[config.mk]
export PLATFORM = ihp-sg13g2
export DESIGN_NAME = mem_arbiter
export DESIGN_NICKNAME = d
export VERILOG_FILES = /design/src/rtl/mem_arb_pkg.sv /design/src/rtl/rr_arbiter.sv /design/src/rtl/mem_arbiter.sv
export SDC_FILE = /design/constraint.sdc
export NUM_CORES = 1
export LEC_CHECK = 0
export BUFFER_PORTS_ARGS = -buffer_cell sg13g2_buf_2
export CAP_MARGIN = 20
export CORE_MARGIN = 30
export CORE_UTILIZATION = 44
export DETAILED_ROUTE_END_ITERATION = 8
export MAX_ROUTING_LAYER = Metal4
export PLACE_DENSITY = 0.82
export SLEW_MARGIN = 20
export SYNTH_ARGS = -nofsm -noshare
export SYNTH_HDL_FRONTEND = slang
export SYNTH_HIERARCHICAL = 1
export SYNTH_SLANG_ARGS = --single-unit
[constraint.sdc]
create_clock -name clk_i -period 2 [get_ports clk_i]
set_clock_uncertainty 0.2 [all_clocks]
set_input_delay 0.4 -clock clk_i [delete_from_list [all_inputs] [get_ports clk_i]]
set_output_delay 0.4 -clock clk_i [all_outputs]
set_load 0.02 [all_outputs]
[src/rtl/mem_arb_pkg.sv]
// Shared types for the block-RAM round-robin arbiter.
// Holds the FSM state encoding and the index-width helper.
package mem_arb_pkg;

    typedef enum logic [1:0] {
        IDLE  = 2'd0,
        WRITE = 2'd1,
        READ  = 2'd2,
        RDATA = 2'd3
    } state_t;

    // Width of a requester index; never below one bit.
    function automatic int idx_width(input int num_req);
        return (num_req > 1) ? $clog2(num_req) : 1;
    endfunction

endpackage

[src/rtl/rr_arbiter.sv]
// Combinational round-robin picker: first set request at or above ptr,
// wrapping modulo NUM_REQ. Returns one-hot grant, binary index and a valid flag.
module rr_arbiter
    import mem_arb_pkg::*;
#(
    parameter int NUM_REQ = 4,
    parameter int IDX_W   = idx_width(NUM_REQ)
) (
    input  logic [NUM_REQ-1:0] req,
    input  logic [IDX_W-1:0]   ptr,
    output logic [NUM_REQ-1:0] gnt,
    output logic [IDX_W-1:0]   idx,
    output logic               valid
);

    localparam logic [IDX_W:0] NUM_REQ_W = (IDX_W + 1)'(NUM_REQ);

    logic [IDX_W:0]   sum;
    logic [IDX_W-1:0] cand;

    always_comb begin
        gnt   = '0;
        idx   = '0;
        valid = 1'b0;
        sum   = '0;
        cand  = '0;
        for (int i = 0; i < NUM_REQ; i++) begin
            // ptr is always below NUM_REQ, so a single subtraction wraps
            sum = {1'b0, ptr} + (IDX_W + 1)'(i);
            if (sum >= NUM_REQ_W) begin
                sum = sum - NUM_REQ_W;
            end
            cand = sum[IDX_W-1:0];
            if (!valid && req[cand]) begin
                valid     = 1'b1;
                gnt[cand] = 1'b1;
                idx       = cand;
            end
        end
    end

endmodule

[src/rtl/mem_arbiter.sv]
// Round-robin arbiter sharing one single-port BRAM among NUM_REQ requesters.
// One transaction at a time: grant in IDLE, then a WRITE strobe or a READ + RDATA pair.
module mem_arbiter
    import mem_arb_pkg::*;
#(
    parameter int NUM_REQ    = 4,
    parameter int ADDR_WIDTH = 10,
    parameter int DATA_WIDTH = 32
) (
    input  logic                             clk_i,
    input  logic                             rst_ni,
    input  logic [NUM_REQ-1:0]               req_i,
    input  logic [NUM_REQ-1:0]               we_i,
    input  logic [NUM_REQ*ADDR_WIDTH-1:0]    addr_i,
    input  logic [NUM_REQ*DATA_WIDTH-1:0]    wdata_i,
    output logic [NUM_REQ-1:0]               gnt_o,
    output logic [NUM_REQ-1:0]               rvalid_o,
    output logic [DATA_WIDTH-1:0]            rdata_o,
    output logic                             busy_o,
    output logic                             mem_en_o,
    output logic                             mem_we_o,
    output logic [ADDR_WIDTH-1:0]            mem_addr_o,
    output logic [DATA_WIDTH-1:0]            mem_wdata_o,
    input  logic [DATA_WIDTH-1:0]            mem_rdata_i
);

    localparam int IDX_W = idx_width(NUM_REQ);

    state_t           state_q;
    state_t           state_d;
    logic [IDX_W-1:0] rr_ptr_q;
    logic [IDX_W-1:0] winner_q;
    logic             we_q;

    logic [NUM_REQ-1:0] arb_gnt;
    logic [IDX_W-1:0]   win_idx;
    logic               arb_valid;
    logic               take;

    logic [ADDR_WIDTH-1:0] addr_arr  [NUM_REQ];
    logic [DATA_WIDTH-1:0] wdata_arr [NUM_REQ];

    for (genvar k = 0; k < NUM_REQ; k++) begin : g_unpack
        assign addr_arr[k]  = addr_i[k*ADDR_WIDTH +: ADDR_WIDTH];
        assign wdata_arr[k] = wdata_i[k*DATA_WIDTH +: DATA_WIDTH];
    end

    rr_arbiter #(
        .NUM_REQ (NUM_REQ),
        .IDX_W   (IDX_W)
    ) u_rr_arbiter (
        .req   (req_i),
        .ptr   (rr_ptr_q),
        .gnt   (arb_gnt),
        .idx   (win_idx),
        .valid (arb_valid)
    );

    // A grant is only issued from IDLE and never while reset is held
    assign take = (state_q == IDLE) && arb_valid && rst_ni;

    always_ff @(posedge clk_i) begin
        if (!rst_ni) begin
            state_q <= IDLE;
        end else begin
            state_q <= state_d;
        end
    end

    always_comb begin
        state_d  = state_q;
        gnt_o    = '0;
        rvalid_o = '0;
        mem_en_o = 1'b0;
        mem_we_o = 1'b0;
        case (state_q)
            IDLE: begin
                if (take) begin
                    gnt_o   = arb_gnt;
                    state_d = we_i[win_idx] ? WRITE : READ;
                end
            end
            WRITE: begin
                mem_en_o = 1'b1;
                mem_we_o = we_q;
                state_d  = IDLE;
            end
            READ: begin
                mem_en_o = 1'b1;
                state_d  = RDATA;
            end
            RDATA: begin
                rvalid_o[winner_q] = 1'b1;
                state_d            = IDLE;
            end
            default: state_d = IDLE;
        endcase
    end

    // Capture registers; mem_addr_o/mem_wdata_o hold their value between grants
    always_ff @(posedge clk_i) begin
        if (!rst_ni) begin
            rr_ptr_q    <= '0;
            winner_q    <= '0;
            we_q        <= 1'b0;
            mem_addr_o  <= '0;
            mem_wdata_o <= '0;
        end else if (take) begin
            winner_q    <= win_idx;
            we_q        <= we_i[win_idx];
            mem_addr_o  <= addr_arr[win_idx];
            mem_wdata_o <= wdata_arr[win_idx];
            if (win_idx == IDX_W'(NUM_REQ - 1)) begin
                rr_ptr_q <= '0;
            end else begin
                rr_ptr_q <= win_idx + 1'b1;
            end
        end
    end

    assign busy_o  = (state_q != IDLE);
    assign rdata_o = mem_rdata_i;

endmodule

[After elaboration in Yosys (flattened, before gate mapping)]
Index checks and enable logic that the tools add are counted.
W data, S select, Z words.
Word-level totals
  flip-flop bits (word level): 49
  input bits: 210
  output and inout bits: 85
  word-level logic and storage cells: 107
Operators by class
  $add $sub $neg: 8
  $lt $le $gt $ge: 16
  eq/ne operators: 5
  multiplexer cells: 51
  bitwise operators: 4
  reduce and logical (&&, ||, !) cells: 17
Operators with widths (count)
  $bmux W32 S2: 1
  $mux W32: 2
  $mux W4: 7
  $mux W2: 11
  $bmux W10 S2: 1
  $mux W10: 2
  $lt A2 B3 Y1 const B: 6
  $mux W1: 16
  $ge A3 B3 Y1 const B: 4
  $or A4 B4 Y4: 3
  $bmux W1 S2: 5
  $demux W1 S2: 5
  $ge A2 B1 Y1 const B: 5
  $logic_and A1 B1 Y1: 10
  $sub A2 B1 Y2 const B: 4
  $add A2 B2 Y3 const B: 2
  $eq A2 B2 Y1 const B: 3
  $pmux W2 S3: 1
  $reduce_or A2 Y1: 2
  $add A2 B1 Y3 const B: 1
  $ge A2 B3 Y1 const B: 1
  $logic_not A1 Y1: 3
  $not A2 Y3: 1
  $add A2 B1 Y2 const B: 1
  4 further kinds: 4

[Depth between registers and ports, before layout]
Gate-level depths: netlist (run 1).
  depth in word-level cells: 19
  depth in mapped cells: 8
  gate-level depth less buffers: 6

[Hierarchy]
The synthesis (run 1) kept the hierarchy.
Modules (own cells, without submodules)
  mem_arbiter: instances 1, cells each 322, area each 6152.6 µm², sequential area each 2400.5 µm²
  rr_arbiter: instances 1, cells each 32, area each 312.1 µm², sequential area each 0.0 µm²

[Least setup slack after synthesis (run 1)]
No wires, ideal clock.
  path kind: input to output
  from: in req_i[3]
  to: out gnt_o[0]
  arrival: 1.068 ns
  required time: 1.400 ns
  path slack: 0.332 ns
  stages: 6
  buffers on the path: 2
  path through: or4_1 nand2b_1 nor2_2 buf_8 buf_8 and2_1
On the way
  cells in the longest elaborated chain, start to end: 16
  elaborated cells on any way between the ends: 29
  classes of those cells: 18 x mux; 3 x bitwise; 8 x reduce/logical
Ends and longest elaborated chain
  start, declared: line mem_arbiter.sv:12  | input logic [NUM_REQ-1:0] req_i,
  $bmux W1 S2: line rr_arbiter.sv:34  | if (!valid && req[cand]) begin
  $mux W1 (not written as such): line rr_arbiter.sv:34
  $mux W1: line rr_arbiter.sv:34
  $logic_not A1 Y1: line rr_arbiter.sv:34
  $logic_and A1 B1 Y1: line rr_arbiter.sv:34
  $mux W1: line rr_arbiter.sv:34
  $logic_not A1 Y1: line rr_arbiter.sv:34
  $logic_and A1 B1 Y1: line rr_arbiter.sv:34
  $mux W1: line rr_arbiter.sv:34
  $logic_not A1 Y1: line rr_arbiter.sv:34
  $logic_and A1 B1 Y1: line rr_arbiter.sv:34
  $mux W1: line rr_arbiter.sv:34
  $logic_and A1 B1 Y1 (2 in a row): line mem_arbiter.sv:60  | assign take = (state_q == IDLE) && arb_valid && rst_ni;
  $mux W4 *: line mem_arbiter.sv:78  | if (take) begin
  $mux W4 *: line mem_arbiter.sv:76  | case (state_q)
  end, declared: line mem_arbiter.sv:16  | output logic [NUM_REQ-1:0] gnt_o,
Mark *: on every way between the ends. The rest lies on a longest branch, timed or not. The select of a mux whose other input is x is not followed.

[Final worst setup path (run 1)]
  from: in req_i[2]
  to: out gnt_o[0]
On the way
  cells in the longest elaborated chain, start to end: 16
  elaborated cells on any way between the ends: 29
  classes of those cells: 18 x mux; 3 x bitwise; 8 x reduce/logical
Ends and longest elaborated chain
  $bmux W1 S2: line rr_arbiter.sv:34
  $mux W1 (not written as such): line rr_arbiter.sv:34
  $mux W1: line rr_arbiter.sv:34
  $logic_not A1 Y1: line rr_arbiter.sv:34
  $logic_and A1 B1 Y1: line rr_arbiter.sv:34
  $mux W1: line rr_arbiter.sv:34
  $logic_not A1 Y1: line rr_arbiter.sv:34
  $logic_and A1 B1 Y1: line rr_arbiter.sv:34
  $mux W1: line rr_arbiter.sv:34
  $logic_not A1 Y1: line rr_arbiter.sv:34
  $logic_and A1 B1 Y1: line rr_arbiter.sv:34
  $mux W1 *: line rr_arbiter.sv:34
  named net arb_valid: line mem_arbiter.sv:37  | logic arb_valid;
  $logic_and A1 B1 Y1 * (2 in a row): line mem_arbiter.sv:60
  $mux W4 *: line mem_arbiter.sv:78
  $mux W4 *: line mem_arbiter.sv:76
The timed path passes the listed nets; every way through them passes the cells marked *. The select of a mux whose other input is x is not followed.

==> results by group, run 1 <==
Outcome
  • Status: finished clean

Yosys
  • Seq cells post-synth: 49
  • Seq/Total Area, Yosys: 37.1%
  • Avg Cell Area, Syn: 18.3 sq um
  • Synth unique cells: 27
  • Mapped cell area: 6460 sq um
  • Post-Syn Instances: 354
  • Synthesis Warnings: 4

Final layout
  • Final Net Count: 837
  • Most frequent cells in the layout: buf_2 (237), o21ai_1 (50), dfrbpq_1 (49), tiehi (49), nand3_1 (46)
  • Area Overhead vs Synth: 36.1%
  • N_diodes: 0
  • Commonest non-fill, non-tap cell in the layout: buf_2
  • Share of cells above drive strength 1: 40.5%

STA
  • Hold Violations, Final: 0
  • Worst-Margin Slew: 215 ps
  • Pins over their fanout limit: 0
  • Slew headroom: 91.4%
  • Setup TNS: 0 ps
  • RSZ-0062 raised after global routing: no
  • Final worst path period share: 89.7%
  • Tmin final: 1790 ps
  • Setup-violating endpoint count in the final report: 0
  • Max Freq: 557 MHz
  • Hold_ws: 98.1 ps
  • Slew Limit Fails: 0

Global routing
  • Metal3 Usage GRT: 14.0%
  • First-pass GRT wire length: 30600 um
  • Initial antenna violation count: 0
  • Busiest grt layer: Metal2
  • Metal2 Usage GRT: 20.3%
  • Total Routing Usage GR: 11.7%
  • Largest net degree at the start of global routing: 9
  • Vias in the first global route: 3779
  • Global routing usage on Metal4: 0%
  • Grt total ovfl: 0

Run
  • Max Cap Violations: 0

Power and ir drop
  • Worst vdd ir: 4.47 mV
  • Leakage: 420 nW
  • PwrDens: 379 nW/um^2

Floorplan
  • Tap cells: 0
  • Starting Density: 44.2%
  • Die area: 32800 sq um
  • Core ar.: 14600 sq um
  • Die Span X: 181 um
  • Chip height: 181 um
  • IO Count: 295
  • FP Rows: 32

Worst hold path
  • Hold_sp: mem_wdata_o[19]
  • Worst hold path type: flop to flop

Detailed routing
  • # DRC: 0
  • Via-to-Cell Ratio: 5.65
  • Routed Wire Length: 21500 um
  • DRT Pass-1 Iters: 4
  • DRT antenna net count: 0
  • Routed WL per cell: 34.1 um
  • Vias: 3569
  • First DRT Iteration DRCs: 200

Clock tree
  • H-Tree Level Count: 3
  • CTS buffer count: 9
  • Worst-Skew Late Latency: 220 ps
  • Post_cts resized: 0
  • # Post-CTS Setup Buffers: 0
  • Max clock buf depth: 2
  • CTS Sinks: 49
  • CTS tree: done
  • CTS Hold Bufs: 0
  • Clock root cell: buf_4
  • Worst-path clk slew: 50 ps

Placement
  • Hpwl dp: 19100 um
  • Gp weighted congestion: 0.807
  • Input/output buffers: 230

Worst setup path
  • Req. time, crit path: 1400 ps
  • CP Data Arrival Time: 1190 ps
  • Source of the critical timing path: req_i[2]
  • Kind of critical path: input pin to primary output
  • Worst setup EP type: primary output
  • CP startpoint kind: input pin
  • Worst r2r src: rr_ptr_q[0]
  • CP Max Fanout: 8
worst paths after layout:
check,end,slack (ps),cells past startpoint
max,gnt_o[0],210,6
min,mem_wdata_o[19],100,2
max reg2reg,mem_wdata_o[3],330,8
min reg2reg,mem_wdata_o[19],100,2
report_power, final:
part,switching [mW],internal [mW]
registers,0.0797,1.60
logic,0.609,0.647
clock network,0.219,0.177
cell usage after synthesis:
cell type | number | area share [%]
mux4_1 | 43 | 25
or4_1 | 1 | 0.22
nor2b_1 | 5 | 0.70
o21ai_1 | 50 | 7.0
and3_1 | 1 | 0.20
a221oi_1 | 4 | 0.90
and2_1 | 4 | 0.56
nand2_1 | 45 | 5.1
nor2b_2 | 1 | 0.20
buf_2 | 12 | 1.7
nand3_1 | 46 | 6.5
buf_8 | 12 | 4.4
nand2b_1 | 5 | 0.70
nor2_1 | 7 | 0.79
xor2_1 | 2 | 0.45
nand3b_1 | 1 | 0.20
nor3_1 | 5 | 0.70
a21oi_1 | 10 | 1.4
dfrbpq_1 | 49 | 37
nand2b_2 | 1 | 0.22
tiehi | 1 | 0.11
buf_1 | 38 | 4.3
buf_4 | 1 | 0.22
or2_1 | 1 | 0.14
a21o_1 | 1 | 0.20
nor2_2 | 1 | 0.17
inv_1 | 7 | 0.59
critical path, stage by stage:
cell and delay [ps]:
buf_2 100, or4_1 150, nand2b_1 160, nor2_2 170, and2_1 120, buf_2 100
sequential cells by signal, indices dropped and copies added (netlist names):
signal and cells:
mem_addr_o 10, we_q 1, winner_q 2, rr_ptr_q 2, state_q 2, mem_wdata_o 32
layout make-up:
class / count / area [sq um]
sequential: 49 / 2400
clock inverter: 7 / 38.1
timing repair buffer: 277 / 2500
inverter: 7 / 38.1
multi-input combinational: 234 / 3340
fill: 791 / 5830
clock buffer: 9 / 131
tie: 49 / 356
layer usage:
layer   part of all wire (%)  wire length, um
Metal2                    52            11300
Metal3                    46             9960
Metal4                   1.4              304
Metal5                     0                0
cells by family after synthesis:
group                     synth area share, %
buffers and inverters                    11.1
xor gates and xnor gates                0.449
DFF                                      37.1
and+or+nand+nor                          16.3
muxes                                    25.3
AOI/OAI and AO/OA                        9.51
other                                   0.112
metrics by stage:
stage	cell area, sq um	worst slack, ps	power (mW)	util, %	instances
after floorplan	6810	332	2.57	-	402
after global placement	8630	160	2.91	59.0	616
after detailed placement	8630	102	2.96	59.0	616
after CTS	8800	204	3.35	60.1	632
after global routing	8800	113	3.50	60.1	632
final	8800	205	3.33	60.1	632
Power figures use the tool's default switching activity.
==> run 2, diff against run 1 <==
PLACE_DENSITY = 0.83   (was 0.82)
==> run 2 against run 1 <==
Compared with the run above:
- final cell count grew 0.32%
- via count grew 0.59%
- critical path depth is the same
- setup slack lost 26 ps
- first-iteration DRC count grew 3.5%
- die area is the same
- non-clock buffer count grew 2
- count of clock-buffer cells in the layout is the same
- maximum frequency shrank 1.4%
- sequential share of layout area shrank 0.11 points
- wire length shrank 1.1%
- critical endpoint is now gnt_o[1]
- highest routed layer unchanged
==> results by group, run 2 (synthesis results as in run 1) <==
STA
  • Pins over their fanout limit: 0
  • Setup ws final: 180 ps
  • Hold Violations, Final: 0
  • Slew headroom: 90.5%
  • RSZ-0062 raised after global routing: no
  • Worst-Margin Slew: 239 ps
  • Final worst path period share: 91.0%
  • Setup TNS: 0 ps
  • Tmin final: 1820 ps
  • Slew Limit Fails: 0
  • Hold_ws: 94.5 ps
  • Max Freq: 549 MHz
  • Setup-violating endpoint count in the final report: 0

Detailed routing
  • Top sig layer: Metal4
  • Vias: 3590
  • Metal3 Routed Length: 9840 um
  • DRT Pass-1 Iters: 4
  • DRT antenna net count: 0
  • Routed WL per cell: 33.6 um
  • # DRC: 0
  • Metal4 wire length: 522 um
  • Routed Wire Length: 21300 um
  • Via-to-Cell Ratio: 5.66
  • First DRT Iteration DRCs: 207
  • WL Metal2: 10900 um

Clock tree
  • # Post-CTS Setup Buffers: 0
  • Worst-Skew Late Latency: 230 ps
  • CTS Sinks: 49
  • Clock root cell: buf_4
  • CTS Hold Bufs: 0
  • Worst-path clk slew: 50 ps
  • Post_cts resized: 0
  • H-Tree Level Count: 3
  • Max clock buf depth: 2
  • CTS buffer count: 9
  • CTS tree: done

Worst setup path
  • Kind of critical path: input pin to primary output
  • CP Data Arrival Time: 1220 ps
  • Slowest cell on crit path: nand2b_1
  • CP startpoint kind: input pin
  • CP peak stage delay: 180 ps
  • CP Max Fanout: 8
  • Worst setup EP type: primary output
  • R2R Path End: mem_addr_o[8]
  • CP most frequent cell: buf_2
  • FF-to-FF path depth: 8
  • Reg2reg setup slack: 330 ps
  • Worst r2r src: rr_ptr_q[0]
  • Critical-path cell list: buf_2 -> or4_1 -> nand2b_1 -> nor2_2 -> and2_1 -> buf_2
  • Req. time, crit path: 1400 ps

Final layout
  • Final Net Count: 839
  • Share of cells above drive strength 1: 39.7%
  • Area Overhead vs Synth: 36.7%
  • Top Registers: mem_wdata_o x32, mem_addr_o x10
  • Largest register by flop count: mem_wdata_o
  • Final Util: 60.4%
  • N_diodes: 0
  • Most frequent cells in the layout: buf_2 (233), o21ai_1 (50), dfrbpq_1 (49), tiehi (49), nand3_1 (46)
  • Commonest non-fill, non-tap cell in the layout: buf_2
  • Max reg flops: 32

Floorplan
  • Die area: 32800 sq um
  • IO Count: 295
  • Core ar.: 14600 sq um
  • Chip height: 181 um
  • FP Rows: 32
  • Starting Density: 44.2%
  • Tap cells: 0
  • Die Span X: 181 um

Global routing
  • Initial antenna violation count: 0
  • Total Routing Usage GR: 11.4%
  • Vias in the first global route: 3805
  • Grt total ovfl: 0
  • First-pass GRT wire length: 29800 um
  • Largest net degree at the start of global routing: 9

Placement
  • Gp weighted congestion: 0.805
  • Input/output buffers: 230
  • Placement Setup Slack: 106 ps
  • Hpwl dp: 18800 um

Worst hold path
  • Worst hold path type: flop to flop
  • Hold path depth: 2
  • Worst Hold End: we_q
  • Hold_sp: we_q

Power and ir drop
  • Worst vdd ir: 5.24 mV
  • Leakage: 416 nW
  • PwrDens: 377 nW/um^2

Outcome
  • Status: finished clean

Run
  • Max Cap Violations: 0
-- run 2: worst max path at each step --
stage                         from               to  slack, ps  cells after the start
after CTS                 req_i[2]         gnt_o[0]        180                      6
after global placement    req_i[0]  mem_wdata_o[24]        160                      9
after detailed placement  req_i[0]    mem_addr_o[8]        110                      9
after floorplan           req_i[3]         gnt_o[0]        330                      6
after global routing      req_i[2]         gnt_o[3]        120                      6
final                     req_i[2]         gnt_o[1]        180                      6
-- run 2: final cells by class --
class                      instances  area (sq um)
fill                             794          5800
multi-input combinational        234          3340
timing repair buffer             279          2530
sequential                        49          2400
tie                               49           356
clock buffer                       9           131
clock inverter                     7          38.1
inverter                           7          38.1
-- run 2: worst max-delay path: cells and delay by family --
family                 cells  cell delay (ps)
and+or+nand+nor            4              620
buffers and inverters      2              200
-- run 2: routing by layer --
metal | track usage (%) | vias to the layer above
Metal1 | - | 1857
Metal2 | 19.7 | 1645
Metal3 | 13.8 | 88
Metal4 | 0.187 | 0
Metal5 | - | -
-- run 2: where the power goes --
part | switching [mW] | internal (mW)
clock | 0.225 | 0.177
sequential | 0.0774 | 1.60
combinational | 0.601 | 0.653
-- run 2: per-stage QoR --
step           std cells  cell area, sq um  power [mW]
6_report             634              8830        3.33
5_1_grt              634              8830        3.49
4_1_cts              634              8830        3.36
3_5_place_dp         618              8670        2.96
3_3_place_gp         618              8670        2.91
2_1_floorplan        402              6810        2.57
==> run 3, diff against run 2 <==
CORE_UTILIZATION = 30   (was 44)
PLACE_DENSITY = unset   (was 0.83)
==> run 3 against run 2 <==
Compared with the run above:
- setup slack improved by 24 ps
- flip-flop and latch count did not move
- sequential share of layout area fell by 0.34 points
- via count fell by 3.0%
- critical endpoint is now gnt_o[2]
- critical path depth did not move
- largest power group unchanged
- die area rose by 30%
- hold slack improved by 1.7 ps
- clock power rose by 49%
- maximum frequency rose by 1.3%
- power rose by 6.2%
- final cell count rose by 0.16%
- wire length fell by 0.36%
==> results by group, run 3 (synthesis results as in run 1) <==
Power and ir drop
  • Leakage: 813 nW
  • Worst vdd ir: 22.1 mV
  • PwrDens: 396 nW/um^2
  • Power, Total: 3.54 mW

Final layout
  • Final Util: 42.5%
  • Commonest non-fill, non-tap cell in the layout: buf_2
  • Share of cells above drive strength 1: 40.0%
  • Layout Cells excl Fill: 635
  • N_diodes: 0
  • Final Net Count: 840
  • Largest register by flop count: mem_wdata_o
  • Area Overhead vs Synth: 38.4%
  • Max reg flops: 32
  • Most frequent cells in the layout: buf_2 (235), o21ai_1 (50), dfrbpq_1 (49), tiehi (49), nand3_1 (46)
  • Top Registers: mem_wdata_o x32, mem_addr_o x10
  • Non-Filler Cell Area, Final: 8940 sq um

Clock tree
  • Post_cts resized: 0
  • CTS Hold Bufs: 0
  • CTS tree: done
  • H-Tree Level Count: 3
  • # Post-CTS Setup Buffers: 0
  • Max clock buf depth: 2
  • CTS Sinks: 49
  • Clock root cell: buf_8
  • Worst-path clk slew: 30 ps
  • CTS buffer count: 9
  • Worst-Skew Late Latency: 170 ps

Worst setup path
  • Worst path top cell family by delay: simple AND/OR/NAND/NOR gates
  • FF-to-FF path depth: 9
  • Source of the critical timing path: req_i[2]
  • CP Data Arrival Time: 1200 ps
  • CP endpoint: gnt_o[2]
  • Worst setup EP type: primary output
  • Req. time, crit path: 1400 ps
  • Worst Path Buf+Inv: 2
  • R2R Path End: mem_wdata_o[14]
  • CP startpoint kind: input pin
  • CP Max Fanout: 8
  • Slowest cell on crit path: or4_1
  • Worst r2r src: rr_ptr_q[0]
  • Critical-path cell list: buf_2 -> or4_1 -> nand2b_1 -> nor2_2 -> and2_1 -> buf_2
  • Reg2reg setup slack: 350 ps
  • CP most frequent cell: buf_2
  • Kind of critical path: input pin to primary output
  • CP peak stage delay: 160 ps
  • Critical Path Stages: 6

Global routing
  • First-pass GRT wire length: 29400 um
  • Largest net degree at the start of global routing: 9
  • Grt total ovfl: 0
  • Initial antenna violation count: 0
  • Total Routing Usage GR: 8.74%
  • Vias in the first global route: 3843

STA
  • Pins over their fanout limit: 0
  • RSZ-0062 raised after global routing: no
  • Worst-Margin Slew: 209 ps
  • Setup TNS: 0 ps
  • Hold_ws: 96.1 ps
  • Slew Limit Fails: 0
  • Final worst path period share: 89.8%
  • Hold Violations, Final: 0
  • Slew headroom: 91.7%
  • Setup-violating endpoint count in the final report: 0
  • Tmin final: 1800 ps
  • Max Freq: 557 MHz
  • Setup ws final: 203 ps

Detailed routing
  • Metal4 wire length: 366 um
  • Routed WL per cell: 33.4 um
  • DRT antenna net count: 0
  • Via-to-Cell Ratio: 5.49
  • WL Metal2: 10700 um
  • # DRC: 0
  • Metal3 Routed Length: 10100 um
  • Vias: 3484
  • First DRT Iteration DRCs: 162
  • DRT Pass-1 Iters: 4
  • Routed Wire Length: 21200 um
  • Top sig layer: Metal4

Run
  • Max Cap Violations: 0

Worst hold path
  • Worst hold path type: flop to flop

Placement
  • Dpl cell area: 8690 sq um
  • Placement Setup Slack: 111 ps
  • Hpwl dp: 18800 um
  • Dpl cells: 619
  • Input/output buffers: 230
  • Gp weighted congestion: 0.790

Floorplan
  • Starting Density: 30.7%
  • FP Rows: 38
  • Die area: 42800 sq um
  • Chip height: 207 um
  • Core ar.: 21000 sq um
  • Die Span X: 207 um
  • Tap cells: 0
  • IO Count: 295

Outcome
  • Status: finished clean
-- run 3: changes by cell type in the layout (fill, tap and decap cells not counted), sizes merged --
cell / previous run / this run
buf: 288 / 289
-- run 3: worst reg2reg max path, stage by stage, from the launching register on --
cell,delay [ps]
dfrbpq_1,220
nand2b_1,100
o21ai_1,60
a221oi_1,170
buf_1,160
buf_8,120
buf_1,140
mux4_1,250
nand3_1,50
o21ai_1,50
-- run 3: report_power, final --
part           switching (mW)  total, mW  internal [mW]
sequential             0.0768       1.68           1.61
clock                   0.255      0.598          0.342
combinational           0.597       1.26          0.662
total                   0.929       3.54           2.61
-- run 3: routing by layer --
layer   global-route usage (%)  up-vias
Metal3                    11.0       66
Metal1                       -     1853
Metal4                   0.196        0
Metal5                       -        -
Metal2                    14.4     1565
-- run 3: layout make-up --
cell class                      instances  area (sq um)
Fill cell                            1290         12100
Multi-Input combinational cell        234          3340
Timing Repair Buffer                  280          2560
Sequential cell                        49          2400
Tie cell                               49           356
Clock buffer                            9           212
Clock inverter                          7          38.1
Inverter                                7          38.1
-- run 3: worst min path at each step --
stage | from | endpoint | slack [ps] | cells past startpoint
finish | mem_wdata_o[28] | mem_wdata_o[28] | 100 | 2
global route | mem_wdata_o[10] | mem_wdata_o[10] | 110 | 2
CTS | mem_wdata_o[28] | mem_wdata_o[28] | 100 | 2
detailed placement | mem_wdata_o[28] | mem_wdata_o[28] | 90 | 2
global placement | mem_wdata_o[23] | mem_wdata_o[23] | 80 | 2
floorplan | we_q | we_q | 70 | 2
